==> src/rtl/rr_arbiter_4_pkg.sv <==
// Shared definitions for the 4-requester round-robin arbiter.
// Package name is arb_pkg; imported by the interface, rr_pick and rr_arbiter_4.
// Optional hold timeout is enabled by defining RR_ARB_TIMEOUT_EN (see rr_arbiter_4).
package arb_pkg;

    // Requester count is fixed at four; pointer needs two bits to index it.
    localparam int N_REQ = 4;
    localparam int PTR_W = 2;

    typedef enum logic {
        IDLE  = 1'b0,
        GRANT = 1'b1
    } state_t;

    typedef logic [N_REQ-1:0] req_vec_t;

    // Convert a one-hot grant back into the requester index it names.
    // A zero vector maps to index 0; callers only use it on a live grant.
    function automatic logic [PTR_W-1:0] onehot_to_idx(input req_vec_t vec);
        logic [PTR_W-1:0] idx;
        idx = '0;
        for (int i = 0; i < N_REQ; i++) begin
            if (vec[i]) begin
                idx = PTR_W'(i);
            end
        end
        return idx;
    endfunction

endpackage

==> src/rtl/rr_arbiter_4_if.sv <==
// Request/grant bundle between the requesters and rr_arbiter_4.
// The master side owns req_i/done_i; the slave side (the arbiter) owns the grant.
interface rr_arbiter_4_if;
    import arb_pkg::*;

    req_vec_t req_i;
    logic     done_i;
    req_vec_t grant_o;
    logic     grant_valid_o;
    logic     timeout_o;

    modport master (
        output req_i,
        output done_i,
        input  grant_o,
        input  grant_valid_o,
        input  timeout_o
    );

    modport slave (
        input  req_i,
        input  done_i,
        output grant_o,
        output grant_valid_o,
        output timeout_o
    );

endinterface

==> src/rtl/rr_arbiter_4_pick.sv <==
// Combinational round-robin winner selection.
// The request vector is rotated so the requester after last_ptr sits at bit 0,
// the lowest set bit is isolated, and the result is rotated back into place.
// The output is one-hot, or zero when no request is present.
module rr_pick
    import arb_pkg::*;
(
    input  req_vec_t               req,
    input  logic     [PTR_W-1:0]   last_ptr,
    output req_vec_t               winner
);

    logic [PTR_W-1:0] start;
    req_vec_t         rotated;
    req_vec_t         rot_pick;

    // Rotate, keep the lowest set bit (x & -x), rotate back.
    always_comb begin
        start    = last_ptr + 1'b1;
        rotated  = '0;
        winner   = '0;
        for (int i = 0; i < N_REQ; i++) begin
            rotated[i] = req[start + PTR_W'(i)];
        end
        rot_pick = rotated & ((~rotated) + req_vec_t'(1));
        for (int i = 0; i < N_REQ; i++) begin
            winner[start + PTR_W'(i)] = rot_pick[i];
        end
    end

endmodule

==> src/rtl/rr_arbiter_4.sv <==
// Round-robin arbiter for four requesters with a registered one-hot grant.
// A grant is held until the owner raises done_i or drops its request; every
// release costs one idle bubble before the next arbitration.
// Define RR_ARB_TIMEOUT_EN to add a hold counter that forces release after
// HOLD_MAX cycles and pulses timeout_o; otherwise timeout_o is tied low.
module rr_arbiter_4
    import arb_pkg::*;
#(
    parameter int HOLD_MAX = 16
)
(
    input  logic            clk,
    input  logic            rst_n,
    rr_arbiter_4_if.slave   bus
);

    if (HOLD_MAX < 2) begin : g_bad_hold_max
        $error("rr_arbiter_4: HOLD_MAX must be at least 2");
    end

    state_t            state_q;
    state_t            state_d;
    logic [PTR_W-1:0]  last_ptr_q;
    logic [PTR_W-1:0]  last_ptr_d;
    req_vec_t          grant_q;
    req_vec_t          grant_d;
    req_vec_t          winner;
    logic              owner_release;

`ifdef RR_ARB_TIMEOUT_EN
    localparam int               CNT_W     = $clog2(HOLD_MAX + 1);
    localparam logic [CNT_W-1:0] HOLD_LAST = CNT_W'(HOLD_MAX - 1);

    logic [CNT_W-1:0] hold_cnt_q;
    logic [CNT_W-1:0] hold_cnt_d;
    logic             timeout_q;
    logic             timeout_d;
`endif

    rr_pick u_pick (
        .req      (bus.req_i),
        .last_ptr (last_ptr_q),
        .winner   (winner)
    );

    // The owner releases by finishing or by dropping its own request line;
    // both together still count as a single release.
    assign owner_release = bus.done_i || ((grant_q & bus.req_i) == '0);

    // Next-state and next-grant decisions for the IDLE/GRANT controller.
    always_comb begin
        state_d    = state_q;
        last_ptr_d = last_ptr_q;
        grant_d    = grant_q;
`ifdef RR_ARB_TIMEOUT_EN
        hold_cnt_d = hold_cnt_q;
        timeout_d  = 1'b0;
`endif
        case (state_q)
            IDLE: begin
                grant_d = '0;
                if (bus.req_i != '0) begin
                    grant_d = winner;
                    state_d = GRANT;
`ifdef RR_ARB_TIMEOUT_EN
                    hold_cnt_d = '0;
`endif
                end
            end
            GRANT: begin
                if (owner_release) begin
                    grant_d    = '0;
                    last_ptr_d = onehot_to_idx(grant_q);
                    state_d    = IDLE;
                end
`ifdef RR_ARB_TIMEOUT_EN
                else if (hold_cnt_q == HOLD_LAST) begin
                    grant_d    = '0;
                    last_ptr_d = onehot_to_idx(grant_q);
                    state_d    = IDLE;
                    timeout_d  = 1'b1;
                end
                else begin
                    hold_cnt_d = hold_cnt_q + 1'b1;
                end
`endif
            end
            default: begin
                grant_d = '0;
                state_d = IDLE;
            end
        endcase
    end

    // State, pointer and grant registers; reset makes requester 0 win first.
    always_ff @(posedge clk or negedge rst_n) begin
        if (!rst_n) begin
            state_q    <= IDLE;
            last_ptr_q <= PTR_W'(N_REQ - 1);
            grant_q    <= '0;
        end else begin
            state_q    <= state_d;
            last_ptr_q <= last_ptr_d;
            grant_q    <= grant_d;
        end
    end

`ifdef RR_ARB_TIMEOUT_EN
    // Hold counter and the registered one-cycle timeout pulse.
    always_ff @(posedge clk or negedge rst_n) begin
        if (!rst_n) begin
            hold_cnt_q <= '0;
            timeout_q  <= 1'b0;
        end else begin
            hold_cnt_q <= hold_cnt_d;
            timeout_q  <= timeout_d;
        end
    end

    assign bus.timeout_o = timeout_q;
`else
    assign bus.timeout_o = 1'b0;
`endif

    assign bus.grant_o       = grant_q;
    assign bus.grant_valid_o = |grant_q;

endmodule

==> src/flat_wrapper.sv <==
// flat-port wrapper written by rule: the top's interface ports become plain ports
module rr_arbiter_4_flat import arb_pkg::*;
#(
    parameter int HOLD_MAX = 16
)
  (clk, rst_n, bus_req_i, bus_done_i, bus_grant_o, bus_grant_valid_o, bus_timeout_o);
  rr_arbiter_4_if bus_i ();
  input  logic clk;
  input  logic rst_n;
  input wire logic [$bits(bus_i.req_i)-1:0] bus_req_i;
  input wire logic [$bits(bus_i.done_i)-1:0] bus_done_i;
  output wire logic [$bits(bus_i.grant_o)-1:0] bus_grant_o;
  output wire logic [$bits(bus_i.grant_valid_o)-1:0] bus_grant_valid_o;
  output wire logic [$bits(bus_i.timeout_o)-1:0] bus_timeout_o;
  assign bus_i.req_i = bus_req_i;
  assign bus_i.done_i = bus_done_i;
  assign bus_grant_o = bus_i.grant_o;
  assign bus_grant_valid_o = bus_i.grant_valid_o;
  assign bus_timeout_o = bus_i.timeout_o;
  rr_arbiter_4 #(.HOLD_MAX(HOLD_MAX)) u_core (.clk(clk), .rst_n(rst_n), .bus(bus_i));
endmodule
==> config.mk <==
export PLATFORM = ihp-sg13g2
export DESIGN_NAME = rr_arbiter_4_flat
export DESIGN_NICKNAME = d
export VERILOG_FILES = /design/src/rtl/rr_arbiter_4_pkg.sv /design/src/rtl/rr_arbiter_4_if.sv /design/src/rtl/rr_arbiter_4_pick.sv /design/src/rtl/rr_arbiter_4.sv /design/src/flat_wrapper.sv
export SDC_FILE = /design/constraint.sdc
export NUM_CORES = 1
export LEC_CHECK = 0
export ABC_CLOCK_PERIOD_IN_PS = 1470
export BUFFER_PORTS_ARGS = -buffer_cell sg13g2_buf_2
export CORE_AREA = 24 24 87 90
export CTS_CLUSTER_DIAMETER = 100
export DETAILED_ROUTE_END_ITERATION = 10
export DIE_AREA = 0 0 111 114
export PLACE_DENSITY = 0.39
export SYNTH_ARGS = -nofsm -noshare
export SYNTH_HDL_FRONTEND = slang
export SYNTH_SLANG_ARGS = --single-unit
==> constraint.sdc <==
create_clock -name clk -period 1.47 [get_ports clk]
set_clock_uncertainty 0.05 [all_clocks]
set_input_delay 0.2205 -clock clk [delete_from_list [all_inputs] [get_ports clk]]
set_output_delay 0.2205 -clock clk [all_outputs]
set_load 0.1 [all_outputs]
==> ihp-sg13g2_excerpts/config.mk <==
# Some lines of ihp-sg13g2/config.mk
# A value set with ?= is a default, which the design's own settings replace.
export DONT_USE_CELLS += \
sg13g2_lgcp_1 \
sg13g2_sighold \
sg13g2_slgcp_1 \
sg13g2_dfrbp_2
export CORE_MARGIN ?= 17.5
export PLACE_DENSITY ?= 0.65
export MIN_ROUTING_LAYER    ?= Metal2
export MAX_ROUTING_LAYER    ?= Metal5
==> ihp-sg13g2_excerpts/tech.lef <==
# Some lines of ihp-sg13g2/lef/sg13g2_tech.lef
LAYER Metal2
  TYPE ROUTING ;
  DIRECTION VERTICAL ;
  PITCH 0.48 ;
  WIDTH 0.20 ;
END Metal2
LAYER Metal3
  TYPE ROUTING ;
  DIRECTION HORIZONTAL ;
  PITCH 0.42 ;
  WIDTH 0.20 ;
END Metal3
LAYER Metal4
  TYPE ROUTING ;
  DIRECTION VERTICAL ;
  PITCH 0.48 ;
  WIDTH 0.20 ;
END Metal4
LAYER Metal5
  TYPE ROUTING ;
  DIRECTION HORIZONTAL ;
  PITCH 0.42 ;
  WIDTH 0.20 ;
END Metal5
# Some lines of ihp-sg13g2/lef/sg13g2_stdcell.lef
SITE CoreSite
  CLASS CORE ;
  SIZE 0.48 BY 3.78 ;
END CoreSite
==> ihp-sg13g2_excerpts/setRC.tcl <==
# Some lines of ihp-sg13g2/setRC.tcl
# kohm/um and pF/um, for estimates until the routed wires are extracted.
set_layer_rc -layer Metal2 -resistance 2.53519E-03 -capacitance 1.69121E-04
set_layer_rc -layer Metal3 -resistance 1.54329E-03 -capacitance 1.82832E-04
set_layer_rc -layer Metal4 -resistance 6.31424E-04 -capacitance 1.66454E-04
set_layer_rc -layer Metal5 -resistance 6.84051E-04 -capacitance 8.57431E-05
set_wire_rc -signal -resistance 2.07259E-03 -capacitance 1.73072E-04
set_wire_rc -clock -resistance 2.48603E-03 -capacitance 1.44812E-04
==> ihp-sg13g2_excerpts/cells.lib <==
/* An excerpt, not the whole library; the values are those that the flow read. Cells: for some kinds
   of gate, the type with the most instances after synthesis (run 1). It also covers part of the
   worst setup path after layout (run 1). Some of that path's arcs have their delay table, in full.
   Further tables are examples, with their first few index points only. Other cells, attributes and
   tables are omitted. */
/* ihp-sg13g2/lib/sg13g2_stdcell_typ_1p20V_25C.lib */
library (sg13g2_stdcell_typ_1p20V_25C) {
  delay_model : table_lookup;
  capacitive_load_unit (1,pf);
  leakage_power_unit : "1pW";
  time_unit : "1ns";
  voltage_unit : "1V";
  nom_temperature : 25;
  nom_voltage : 1.2;
  operating_conditions (sg13g2_stdcell_typ_1p20V_25C) {
    process : 1;
    temperature : 25;
    voltage : 1.2;
  }
  power_lut_template (POWER_7x7ds1) {
    variable_1 : input_transition_time;
    variable_2 : total_output_net_capacitance;
  }
  lu_table_template (TIMING_DELAY_7x7ds1) {
    variable_1 : input_net_transition;
    variable_2 : total_output_net_capacitance;
  }
  power_lut_template (passive_POWER_7x1ds1) {
    variable_1 : input_transition_time;
  }
  cell (sg13g2_a22oi_1) {
    area : 10.8486;
    cell_leakage_power : 138.865;
    pin (Y) {
      direction : "output";
      function : "!((A1*A2)+(B1*B2))";
    }
    pin (A1) {
      direction : "input";
      capacitance : 0.00310361;
      rise_capacitance : 0.00308057;
      fall_capacitance : 0.00312665;
    }
    pin (A2) {
      direction : "input";
      capacitance : 0.00309569;
      rise_capacitance : 0.00314706;
      fall_capacitance : 0.00304433;
    }
    pin (B1) {
      direction : "input";
      capacitance : 0.00303787;
      rise_capacitance : 0.00317505;
      fall_capacitance : 0.0029007;
    }
    pin (B2) {
      direction : "input";
      capacitance : 0.00301539;
      rise_capacitance : 0.00307879;
      fall_capacitance : 0.002952;
    }
  }
  cell (sg13g2_buf_2) {
    area : 9.072;
    pin (X) {
      direction : "output";
      function : "A";
      timing () {
        related_pin : "A";
        timing_sense : positive_unate;
        timing_type : combinational;
        cell_fall (TIMING_DELAY_7x7ds1) {
          index_1 ("0.0186, 0.0966, 0.174, 0.3294, 0.6408, 1.263, 2.5074");
          index_2 ("0.001, 0.0468, 0.078, 0.1296, 0.216, 0.36, 0.6");
          values ( \
            "0.0610477, 0.122568, 0.157706, 0.215185, 0.311077, 0.470558, 0.736255", \
            "0.0973287, 0.160149, 0.195372, 0.252816, 0.348678, 0.508213, 0.773823", \
            "0.121182, 0.185907, 0.221283, 0.278717, 0.374545, 0.533945, 0.799671", \
            "0.154834, 0.224317, 0.259635, 0.317004, 0.4127, 0.572011, 0.837483", \
            "0.200369, 0.278554, 0.314848, 0.371552, 0.466412, 0.625818, 0.890958", \
            "0.25536, 0.348347, 0.386094, 0.442896, 0.537948, 0.696205, 0.961124", \
            "0.323575, 0.436744, 0.478766, 0.539276, 0.635419, 0.794093, 1.05872" \
          );
        }
      }
    }
    pin (A) {
      direction : "input";
      capacitance : 0.00261926;
      rise_capacitance : 0.002663;
      fall_capacitance : 0.00257552;
    }
  }
  cell (sg13g2_dfrbpq_1) {
    area : 48.9888;
    cell_leakage_power : 510.516;
    pin (Q) {
      direction : "output";
      function : "IQ";
      timing () {
        related_pin : "CLK";
        timing_sense : non_unate;
        timing_type : rising_edge;
        cell_fall (TIMING_DELAY_7x7ds1) {
          index_1 ("0.0186, 0.0966, 0.174, 0.3294, 0.6408, 1.263, 2.5074");
          index_2 ("0.001, 0.0234, 0.039, 0.0648, 0.108, 0.18, 0.3");
          values ( \
            "0.154285, 0.209118, 0.243731, 0.300859, 0.396453, 0.555453, 0.820278", \
            "0.191894, 0.246853, 0.281603, 0.338701, 0.434144, 0.593605, 0.857955", \
            "0.217177, 0.272107, 0.306819, 0.363899, 0.459339, 0.618299, 0.883161", \
            "0.253708, 0.308658, 0.343414, 0.400468, 0.495945, 0.654813, 0.919667", \
            "0.304544, 0.359502, 0.394272, 0.451322, 0.546755, 0.705678, 0.97054", \
            "0.373717, 0.428682, 0.463415, 0.520528, 0.615938, 0.774976, 1.03977", \
            "0.460282, 0.51517, 0.549932, 0.607023, 0.702482, 0.861511, 1.12629" \
          );
        }
      }
    }
    pin (CLK) {
      direction : "input";
      capacitance : 0.00276968;
      rise_capacitance : 0.00296935;
      fall_capacitance : 0.00253673;
      internal_power () {
        rise_power (passive_POWER_7x1ds1) {
          index_1 ("0.0186, 0.0966");
          values ( \
            "0.0110468, 0.0106605" \
          );
        }
      }
    }
    pin (D) {
      direction : "input";
      capacitance : 0.00141962;
      rise_capacitance : 0.00140953;
      fall_capacitance : 0.00142972;
    }
    pin (RESET_B) {
      direction : "input";
      capacitance : 0.00508666;
      rise_capacitance : 0.00509659;
      fall_capacitance : 0.00507838;
    }
    ff (IQ,IQN) {
      clear : "RESET_B'";
      clocked_on : "CLK";
      next_state : "D";
    }
  }
  cell (sg13g2_nand3_1) {
    area : 9.072;
    cell_leakage_power : 87.1848;
    pin (Y) {
      direction : "output";
      function : "!(A*B*C)";
    }
    pin (A) {
      direction : "input";
      capacitance : 0.00287977;
      rise_capacitance : 0.00291574;
      fall_capacitance : 0.0028438;
    }
    pin (B) {
      direction : "input";
      capacitance : 0.00300949;
      rise_capacitance : 0.00311491;
      fall_capacitance : 0.00290407;
    }
    pin (C) {
      direction : "input";
      capacitance : 0.00297917;
      rise_capacitance : 0.00310025;
      fall_capacitance : 0.00285809;
    }
  }
  cell (sg13g2_o21ai_1) {
    area : 9.072;
    cell_leakage_power : 126.64;
    pin (Y) {
      direction : "output";
      function : "!((A1+A2)*B1)";
      internal_power () {
        related_pin : "B1";
        rise_power (POWER_7x7ds1) {
          index_1 ("0.0186, 0.0966, 0.174");
          index_2 ("0.001, 0.0234");
          values ( \
            "0.00172614, 0.00224959", \
            "0.00156982, 0.00200902", \
            "0.00172095, 0.00186158" \
          );
        }
      }
    }
    pin (A1) {
      direction : "input";
      capacitance : 0.00337155;
      rise_capacitance : 0.00346418;
      fall_capacitance : 0.00327892;
    }
    pin (A2) {
      direction : "input";
      capacitance : 0.0033406;
      rise_capacitance : 0.00352754;
      fall_capacitance : 0.00315366;
    }
    pin (B1) {
      direction : "input";
      capacitance : 0.00320963;
      rise_capacitance : 0.00329962;
      fall_capacitance : 0.00311964;
    }
  }
  cell (sg13g2_or4_1) {
    area : 14.5152;
    pin (X) {
      direction : "output";
      function : "(A+B+C+D)";
      timing () {
        related_pin : "A";
        timing_sense : positive_unate;
        timing_type : combinational;
        cell_fall (TIMING_DELAY_7x7ds1) {
          index_1 ("0.0186, 0.0966, 0.174, 0.3294, 0.6408, 1.263, 2.5074");
          index_2 ("0.001, 0.0234, 0.039, 0.0648, 0.108, 0.18, 0.3");
          values ( \
            "0.186325, 0.273292, 0.314355, 0.376627, 0.47518, 0.635858, 0.90263", \
            "0.21251, 0.299456, 0.341238, 0.403, 0.501472, 0.662333, 0.928837", \
            "0.231399, 0.318971, 0.360401, 0.422785, 0.520952, 0.681753, 0.948369", \
            "0.259576, 0.349301, 0.391453, 0.454151, 0.552887, 0.713769, 0.980452", \
            "0.297874, 0.392412, 0.436033, 0.500334, 0.599201, 0.760749, 1.0277", \
            "0.342544, 0.448359, 0.494647, 0.560988, 0.661532, 0.823234, 1.09098", \
            "0.390952, 0.517973, 0.570618, 0.642783, 0.748923, 0.912335, 1.18113" \
          );
        }
      }
    }
    pin (A) {
      direction : "input";
      capacitance : 0.00258785;
      rise_capacitance : 0.00260102;
      fall_capacitance : 0.00257468;
    }
    pin (B) {
      direction : "input";
      capacitance : 0.00249715;
      rise_capacitance : 0.00253225;
      fall_capacitance : 0.00246206;
    }
    pin (C) {
      direction : "input";
      capacitance : 0.00246439;
      rise_capacitance : 0.00251537;
      fall_capacitance : 0.00241342;
    }
    pin (D) {
      direction : "input";
      capacitance : 0.00238229;
      rise_capacitance : 0.00248657;
      fall_capacitance : 0.00227801;
    }
  }
}
Use of the excerpt's cells after synthesis (run 1):

Cells by type
* dfrbpq_1: number 7, area 342.9 µm²
* o21ai_1: number 6, area 54.4 µm²
* a22oi_1: number 4, area 43.4 µm²
* nand3_1: number 4, area 36.3 µm²
* or4_1: number 1, area 14.5 µm²
* other types (16): number 28, area 268.5 µm²
* all cells: number 50, area 760.1 µm²

Worst setup path after layout (run 1), arc by arc:

With extracted wires. A load is pins plus wire; the timer also models wire resistance, so a delay can differ from the table's value at that load.

* path type: flip-flop to output port
* clock arrival at the launching flip-flop: 0.1493 ns

Arcs
* dfrbpq_1: timing arc CLK -> Q, transitions rise -> fall, wire delay to the input 0.0000 ns, input transition 0.0429 ns, fanout 5, load capacitance 0.0260 pF, arc delay 0.2264 ns
* or4_1: timing arc A -> X, transitions fall -> fall, wire delay to the input 0.0003 ns, input transition 0.0855 ns, fanout 1, load capacitance 0.0032 pF, arc delay 0.2173 ns
* buf_2: timing arc A -> X, transitions fall -> fall, wire delay to the input 0.0000 ns, input transition 0.0422 ns, fanout 1, load capacitance 0.1030 pF, arc delay 0.1957 ns

* arrival time: 0.7907 ns
* data required time: 1.1995 ns
* slack: 0.4088 ns

==> results of run 1 <==
==> logic make-up (layout without fill, tap and decap cells) <==
group                  after synthesis  count (layout)
multiplexers                         2               2
AND/OR/NAND/NOR                     19              19
other                                1               1
buffers and inverters                5              21
AO/OA/AOI/OAI                       16              16
flip-flops                           7               7
==> final cells by class <==
class                   count  area share
flip-flops and latches      7       0.381
tie cells                   1     0.00806
inverters                   4      0.0242
clock inverters             1     0.00605
repair buffers             13       0.127
multi-input cells          37       0.423
clock buffers               3      0.0302
==> cell usage in the layout (no fill, tap or decap) <==
| master | synthesis | layout |
|---|---|---|
| nand3_1 | 4 | 4 |
| mux2_1 | 2 | 2 |
| nand2b_2 | 1 | 1 |
| dfrbpq_1 | 7 | 7 |
| nor2b_1 | 3 | 3 |
| a21o_1 | 2 | 2 |
| and3_1 | 1 | 1 |
| nand2_1 | 3 | 3 |
| or2_1 | 1 | 1 |
| nand2b_1 | 1 | 1 |
| nor3_1 | 1 | 1 |
| nand4_1 | 1 | 1 |
| or4_1 | 1 | 1 |
| nor2_1 | 2 | 2 |
| a21oi_1 | 3 | 3 |
| a21oi_2 | 1 | 1 |
| buf_1 | 1 | 2 |
| a22oi_1 | 4 | 4 |
| buf_2 | 0 | 14 |
| tielo | 1 | 1 |
| o21ai_1 | 6 | 6 |
| inv_1 | 4 | 5 |
==> worst min path at each step <==
stage / slack, ps / end / cells after the start
global placement: 270 / u_core.bus.grant_o[2] / 2
detailed placement: 260 / u_core.bus.grant_o[2] / 2
global route: 240 / u_core.bus.grant_o[0] / 3
CTS: 230 / u_core.bus.grant_o[0] / 3
finish: 230 / u_core.bus.grant_o[0] / 3
floorplan: 270 / u_core.bus.grant_o[0] / 0
==> power breakdown <==
| group | switching [µW] | total, µW | internal (µW) |
|---|---|---|---|
| Sequential | 45.9 | 385 | 339 |
| Clock | 42.1 | 84.6 | 42.2 |
| Combinational | 264 | 386 | 122 |
| Total | 352 | 855 | 503 |
==> metrics by stage <==
stage	cell area [µm²]	power (µW)	instances	hold slack, ps
after detailed placement	867	779	62	263
after CTS	900	862	66	231
final	900	855	66	226
after floorplan	760	683	50	268
after global placement	867	783	62	270
after global routing	900	908	66	235
==> per-layer routing <==
layer | vias up | wire [µm] | GRT usage
Metal1 | 215 | - | -
Metal2 | 164 | 816 | 0.0436
Metal3 | 0 | 869 | 0.0364
Metal4 | 0 | 0 | 0
Metal5 | - | 0 | 0
==> flip-flops by register name, indices dropped and copies added, names as in the netlist <==
name / flops
u_core.last_ptr_q: 2
u_core.state_q: 1
u_core.bus.grant_o: 4
==> worst max-delay path: stages, from the launching register on <==
cell	delay, ps
dfrbpq_1	230
or4_1	220
buf_2	200
==> impl_results.md, run 1 <==
* Status: complete, no violations
* Fin nets at 74
* Setup_tns at 0 ps
* Max-cap violations at 0
* Routed Wire Length at 1.69 mm
* Fin crit share at 0.722
* RSZ-0062 raised after global routing: false
* Place WS at 469 ps
* CTS Buf Count at 3
* Number of fill cells in the layout at 279
* Critical Path Sink Type: output port
* Post-synthesis xor/xnor area fraction at 0
* Reg2reg start: u_core.bus.grant_o[2]
* Site Rows at 16
* Crit Path Class: flip-flop to output port
* Seq. cell area at 343 µm²
* DRT iter0 DRCs at 6
* Gpl congestion at 0.500
* Die Y at 114 µm
* Full die area at 0.0127 mm²
* Global-route wire length before repair at 2.61 mm
* Clock buffer depth at 2
* PwrDens at 950 mW/mm²
* Skew-Pair Late Insertion Delay at 150 ps
* Hold_sp: bus_req_i[0]
* Resized cells post-CTS at 0
* Initial core utilization at 0.200
* #FFs+latches synth at 7
* Largest net degree at the start of global routing at 9
* Number of global-route vias before repair at 405
* Avg WL per Cell at 25.5 µm
* Worst Path Arrival at 790 ps
* Final-report hold violation count at 0
* CTS tree: done
* Worst slew margin at 0.913
* Setup violations, final at 0
* Post-synthesis compound-gate area fraction at 0.217
* Crit path from: u_core.bus.grant_o[1]
* Worst slew pin tran at 218 ps
* Netlist cell types at 21
* Avg Vias per Cell at 5.74
* Area of the multi-input gates at 381 µm²
* Initial antenna violation count at 0
* Root buf cell: buf_2
* Area contributors post-synth: dfrbpq_1 (45%), o21ai_1 (7.2%), a22oi_1 (5.7%)
* CP endpoint: bus_grant_valid_o
* Synthesized Nets at 57
* Synth Area per Inst at 15.2 µm²
* Worst Setup Start Kind: flip-flop
* Final setup margin at 409 ps
* Core Area at 0.00380 mm²
* Worst EP required at 1200 ps
* Remaining DRCs at 0
* Post-synth top area cell: dfrbpq_1
* Post-DP HPWL at 1.33 mm
* Synth Flop Type: dfrbpq_1
* Reg-to-reg endpoint: u_core.last_ptr_q[0]
* Peak VDD IR at 0.00107 V
* Fmax at 942 MHz
* Clock-pin transition on the worst setup and hold timing paths at 40 ps
* Layout Area Growth over Synthesis at 18.4%
* Synth Cell Area at 760 µm²
* Crit path time final at 1060 ps
* PortBufs at 11
* Count of pins over their slew limit at 0
* Tap cell instance count at 0
* Crit path max fanout at 5
* Vias at 379
* FF-to-FF path depth at 4
* Leak at 0.183 µW
* Util after Layout at 0.237
* Max-fanout violation count at 0
* Simple logic cell fraction of the synthesized area at 0.236
* Grt ovf at 0
* IO Pins at 13
* H-tree depth at 1
* Antenna diodes at 0
* Tot GR Track Use at 0.0198
* Post-Synthesis Cells at 50
* Setup repair bufs after CTS at 0
* Antenna viol nets, final at 0
* Cts hold-fix bufs at 0
* Seq/Total Area, Yosys at 0.451
* Mux cell area share after synthesis at 0.0477
* Layout cell share with drive strength beyond 1 at 0.242
* Clock sink total at 7
* Most frequent cells after synthesis: dfrbpq_1 (7), o21ai_1 (6), a22oi_1 (4), inv_1 (4), nand3_1 (4)
* Min-Delay Path Class: input port to flip-flop
* DRT Pass-1 Iters at 4
* Die X at 111 µm
* Most common cell in the netlist: dfrbpq_1
* Ys Warns at 1
* FF-to-FF setup slack at 530 ps
* Largest family of logic cells by synthesized area: simple AND/OR/NAND/NOR gates
* Top cell type's share of synthesized area at 0.451
(Power assumes the default switching activity.)
==> inputs of run 2 (changes only) <==
ABC_CLOCK_PERIOD_IN_PS = 900   (was 1470)
PLACE_DENSITY = 0.4   (was 0.39)
clock period = 0.9 ns   (was 1.47 ns; I/O delays follow)
==> run 2 against run 1 <==
- the flow now finishes with violations (setup timing)
- setup slack got worse by 430 ps
- first-iteration DRC count rose to 11 times the previous value
- die area unchanged
- flip-flop and latch count stayed put
- non-clock buffer count increased by 8
- critical endpoint unchanged
- routed wire length increased by 8.5%
- largest power group unchanged
- sequential power up 69%
==> impl_results.md, run 2 (same netlist as run 1, synthesis figures left out) <==
* Worst Path Arrival at 740 ps (-50 ps)
* Avg WL per Cell at 24.7 µm (-3.2%)
* PortBufs at 11 (unchanged)
* Dpl cells at 65 (+4.8%)
* Post-DP HPWL at 1.35 mm (+1.1%)
* Busiest layer in global routing: Metal2
* Root buf cell: buf_2
* Site Rows at 16 (unchanged)
* Cts hold-fix bufs at 0 (unchanged)
* RSZ-0062 raised after global routing: true
* Min-Delay Path Class: input port to flip-flop
* CTS Buf Count at 3 (unchanged)
* Max-cap violations at 0 (unchanged)
* Final setup margin at -21.9 ps (-431 ps)
* Grt ovf at 0 (unchanged)
* Die X at 111 µm (unchanged)
* DRT Pass-1 Iters at 4 (unchanged)
* Count of pins over their slew limit at 0 (unchanged)
* Initial antenna violation count at 0 (unchanged)
* Metal3 wire length at 693 µm (-20%)
* Post-route Metal2 wirelength at 1.09 mm (+34%)
* Clock sink total at 7 (unchanged)
* Initial core utilization at 0.200 (unchanged)
* Number of fill cells in the layout at 274 (-1.8%)
* Metal2 usage at 0.0648 (+0.0212)
* IO Pins at 13 (unchanged)
* Fin nets at 82 (+11%)
* Clock buffer depth at 2 (unchanged)
* Crit path time final at 922 ps
* H-tree depth at 1 (unchanged)
* Post-Layout Cell Count at 74 (+12%)
* CTS tree: done
* Die Y at 114 µm (unchanged)
* GRT Metal3 Usage at 0.0278 (-0.00853)
* Crit path max fanout at 3 (-2)
* Routed Wire Length at 1.83 mm (+8.5%)
* Tot GR Track Use at 0.0219 (+0.00205)
* Antenna diodes at 0 (unchanged)
* Antenna viol nets, final at 0 (unchanged)
* Worst slew pin tran at 218 ps (+0.586 ps)
* Commonest cells after routing, fill and taps aside: buf_2 (14), buf_1 (7), o21ai_1 (6)
* Global-route wire length before repair at 2.82 mm (+8.0%)
* Metal4 usage at 0 (unchanged)
* Avg Vias per Cell at 5.73 (-0.22%)
* Setup violations, final at 2 (+2)
* Leak at 0.176 µW (-3.7%)
* Peak VDD IR at 0.00370 V (+240%)
* Max-fanout violation count at 0 (unchanged)
* Fin crit share at 1.02
* Skew-Pair Late Insertion Delay at 150 ps (about the same)
* Layout Area Growth over Synthesis at 35.6%
* Number of global-route vias before repair at 418 (+3.2%)
* Worst Setup Start Kind: flip-flop
* Status: complete, but fails checks
* Placed inst area at 898 µm² (+3.6%)
* Critical Path Sink Type: output port
* Worst slew margin at 0.913 (about the same)
* Largest net degree at the start of global routing at 8 (-1)
* DRT iter0 DRCs at 63 (+57)
* Final-report hold violation count at 0 (unchanged)
* Most common cell after layout, fill and taps aside: buf_2
* Crit Path Class: flip-flop to output port
* Violated checks: setup timing
* Clock-pin transition on the worst setup and hold timing paths at 50 ps (about the same)
* Worst EP required at 710 ps (-490 ps)
* Core Area at 0.00380 mm² (unchanged)
* Gpl congestion at 0.496 (-0.82%)
* Layout cell share with drive strength beyond 1 at 0.338 (+0.0954)
* Routed wl Metal4 at 45 µm (+45 µm)
* Vias at 424 (+12%)
* Fin area at 0.00103 mm² (+15%)
* PwrDens at 1540 mW/mm² (+62%)
* Remaining DRCs at 0 (unchanged)
* Max reg flops at 4 (unchanged)
* Fmax at 1080 MHz
* Tap cell instance count at 0 (unchanged)
* Full die area at 0.0127 mm² (unchanged)
run 2: cell count changes in the layout (fill, tap and decap cells not counted), sizes merged:
cell and delta:
buf +8
run 2: final cells by class:
| class | count | area, µm² | share of cell area |
|---|---|---|---|
| Multi-Input combinational cell | 37 | 383 | 0.371 |
| Sequential cell | 7 | 350 | 0.340 |
| Timing Repair Buffer | 21 | 234 | 0.227 |
| Clock buffer | 3 | 27.2 | 0.0264 |
| Inverter | 4 | 23.6 | 0.0229 |
| Tie cell | 1 | 7.26 | 0.00704 |
| Clock inverter | 1 | 5.44 | 0.00528 |
run 2: worst paths after layout:
kind	slack [ps]	end	cells past startpoint	from
max	-20	bus_grant_valid_o	2	u_core.bus.grant_o[2]
min	150	u_core.bus.grant_o[0]	3	bus_req_i[0]
min in group asynchronous	180	u_core.bus.grant_o[0]	1	rst_n
max reg2reg	0	u_core.last_ptr_q[0]	5	u_core.bus.grant_o[2]
min reg2reg	280	u_core.bus.grant_o[1]	2	u_core.bus.grant_o[1]
max in group asynchronous	600	u_core.state_q	1	rst_n
run 2: layer usage:
| metal | vias to the layer above | part of all wire |
|---|---|---|
| Metal4 | 0 | 0.025 |
| Metal3 | 11 | 0.38 |
| Metal5 | - | 0 |
| Metal1 | 231 | - |
| Metal2 | 182 | 0.60 |
run 2: timing repair:
action                     in CTS  in global routing
pin swaps                       1                  2
setup endpoints to repair       1                  9
setup buffers                   4                  1
resized for setup               3                  4
run 2: critical path, cell delays in order, from the launching register on:
cell	delay, ps
dfrbpq_2	200
or4_2	270
buf_16	110
run 2: power by group:
part           internal (µW)  total [µW]  switching, µW
Combinational            345         798            453
Clock                   69.1         139           70.2
Sequential               562         649           86.7
run 2: stage by stage:
stage                     hold WS [ps]  utilization  setup WS [ps]  TNS, ps  power, µW
after floorplan                    182            -           -127     -328       1130
after global placement             271        0.236           31.2        0       1300
after detailed placement           261        0.236           30.4        0       1290
after CTS                          146        0.263          -21.9    -21.9       1560
after global routing               156        0.271          -59.7     -368       1670
final                              148        0.271          -21.9    -24.0       1590
==> inputs of run 3 (changes only) <==
RECOVER_POWER = 100   (was unset)
==> run 3 against run 2 <==
- critical path depth is the same
- total power is essentially flat
- critical endpoint unchanged
- the flow still finishes with violations (setup timing)
- largest power group unchanged
- die area is the same
- clock power hardly changed
==> impl_results.md, run 3 (same netlist as run 1, synthesis figures left out) <==
* Layout cell share with drive strength beyond 1 at 0.324 (-0.0135)
* Hold_sp: bus_req_i[0]
* Tot GR Track Use at 0.0219 (unchanged)
* CTS tree: done
* Hold EP: u_core.bus.grant_o[0]
* Core Area at 0.00380 mm² (unchanged)
* Global-route wire length before repair at 2.82 mm (unchanged)
* Util after Layout at 0.271 (-0.000477)
* Worst Path Arrival at 740 ps (about the same)
* Full die area at 0.0127 mm² (unchanged)
* Post-DP HPWL at 1.35 mm (unchanged)
* Skew-Pair Late Insertion Delay at 150 ps (about the same)
* Routed wl Metal4 at 26 µm (-42%)
* Worst Setup Start Kind: flip-flop
* Grt ovf at 0 (unchanged)
* Critical Path Sink Type: output port
* DRT Pass-1 Iters at 4 (unchanged)
* H-tree depth at 1 (unchanged)
* Fin crit share at 1.02 (about the same)
* RSZ-0062 raised after global routing: true
* Setup violations, final at 3 (+1)
* Gpl congestion at 0.496 (unchanged)
* Violated checks: setup timing
* Initial core utilization at 0.200 (unchanged)
* Leak at 0.176 µW (about the same)
* Min-Delay Path Class: input port to flip-flop
* Worst EP required at 710 ps (about the same)
* Die Y at 114 µm (unchanged)
* Tap cell instance count at 0 (unchanged)
* Most common cell after layout, fill and taps aside: buf_2
* Max reg flops at 4 (unchanged)
* IO Pins at 13 (unchanged)
* Antenna diodes at 0 (unchanged)
* Final-report hold violation count at 0 (unchanged)
* Avg Vias per Cell at 5.72 (-0.24%)
* FF-to-FF setup slack at 0 ps (unchanged)
* Post-route Metal2 wirelength at 1.11 mm (+1.7%)
* PortBufs at 11 (unchanged)
* Layout Area Growth over Synthesis at 35.3%
* Status: complete, but fails checks
* Max-cap violations at 0 (unchanged)
* Crit path time final at 922 ps (-0.000700 ps)
* Crit Path Class: flip-flop to output port
* Worst slew pin tran at 217 ps (-1.04 ps)
* DRT iter0 DRCs at 69 (+9.5%)
* Initial antenna violation count at 0 (unchanged)
* Reg2reg start: u_core.bus.grant_o[2]
* Routed Wire Length at 1.84 mm (+0.55%)
* Remaining DRCs at 0 (unchanged)
* CTS Buf Count at 3 (unchanged)
* Number of fill cells in the layout at 275 (+0.36%)
* Fin area at 0.00103 mm² (-0.18%)
* FF-to-FF path depth at 5 (unchanged)
* Die X at 111 µm (unchanged)
* Count of pins over their slew limit at 0 (unchanged)
* Root buf cell: buf_2
* Vias at 423 (-0.24%)
* Placed inst area at 898 µm² (unchanged)
* Reg-to-reg endpoint: u_core.last_ptr_q[0]
* Number of global-route vias before repair at 418 (unchanged)
* Final setup margin at -21.9 ps (+0.000700 ps)
* Metal3 wire length at 703 µm (+1.4%)
* Clock sink total at 7 (unchanged)
* Hold Path Stages at 3 (unchanged)
* Peak VDD IR at 0.00368 V (-0.57%)
* Fmax at 1080 MHz (unchanged)
* Largest net degree at the start of global routing at 8 (unchanged)
* Site Rows at 16 (unchanged)
* Fin nets at 82 (unchanged)
* Cts hold-fix bufs at 0 (unchanged)
* PwrDens at 1540 mW/mm² (+0.16%)
* Antenna viol nets, final at 0 (unchanged)
* Clock-pin transition on the worst setup and hold timing paths at 40 ps (about the same)
* Max-fanout violation count at 0 (unchanged)
* Worst slew margin at 0.913 (about the same)
* Crit path max fanout at 3 (unchanged)
* Avg WL per Cell at 24.9 µm (+0.55%)
* Commonest cells after routing, fill and taps aside: buf_2 (13), buf_1 (8), o21ai_1 (6)
* Clock buffer depth at 2 (unchanged)
==> run 3: changes by cell type in the layout (fill, tap and decap cells not counted) <==
| cell | delta |
|---|---|
| buf_1 | +1 |
| buf_2 | -1 |
==> run 3: worst max-delay path by stage <==
stage | start | to | slack (ps)
after CTS | u_core.bus.grant_o[2] | bus_grant_valid_o | -20
final | u_core.bus.grant_o[2] | bus_grant_valid_o | -20
after global placement | bus_req_i[1] | u_core.last_ptr_q[1] | 30
after detailed placement | bus_req_i[1] | u_core.last_ptr_q[1] | 30
after floorplan | u_core.bus.grant_o[1] | u_core.last_ptr_q[1] | -130
after global routing | u_core.bus.grant_o[2] | u_core.last_ptr_q[1] | -60
==> run 3: cell type report <==
type,instances,area [µm²],share of cell area
inverters,4,23.6,0.0229
clock buffers,3,27.2,0.0265
flip-flops and latches,7,350,0.340
tie cells,1,7.26,0.00705
repair buffers,21,232,0.226
multi-input cells,37,383,0.372
clock inverters,1,5.44,0.00529
==> run 3: power by group <==
group | switching (µW) | total [µW] | internal, µW
clock | 69.4 | 139 | 69.0
combinational | 453 | 797 | 345
sequential | 87.9 | 650 | 562
==> run 3: timing repair <==
action,in CTS,in global routing
gates resized for setup,3,4
setup buffers,4,1
endpoints found under the setup margin,1,9
pin swaps,1,2
==> run 3: worst max-delay path: stages, from the launching register on <==
cell and delay (ps):
dfrbpq_2 200, or4_2 270, buf_16 110
==> run 3: per-layer routing <==
metal / global-route usage / share of wire
Metal5: 0 / 0
Metal3: 0.0278 / 0.38
Metal4: 0 / 0.014
Metal2: 0.0648 / 0.60
==> run 3: through the flow <==
| step | instances | setup WS, ps | TNS (ps) | power, µW | hold slack, ps |
|---|---|---|---|---|---|
| final | 74 | -21.9 | -24.3 | 1590 | 148 |
| after detailed placement | 65 | 30.4 | 0 | 1290 | 261 |
| after global placement | 65 | 31.2 | 0 | 1300 | 271 |
| after CTS | 73 | -21.9 | -21.9 | 1560 | 146 |
| after global routing | 74 | -59.7 | -368 | 1670 | 156 |
| after floorplan | 50 | -127 | -328 | 1130 | 182 |
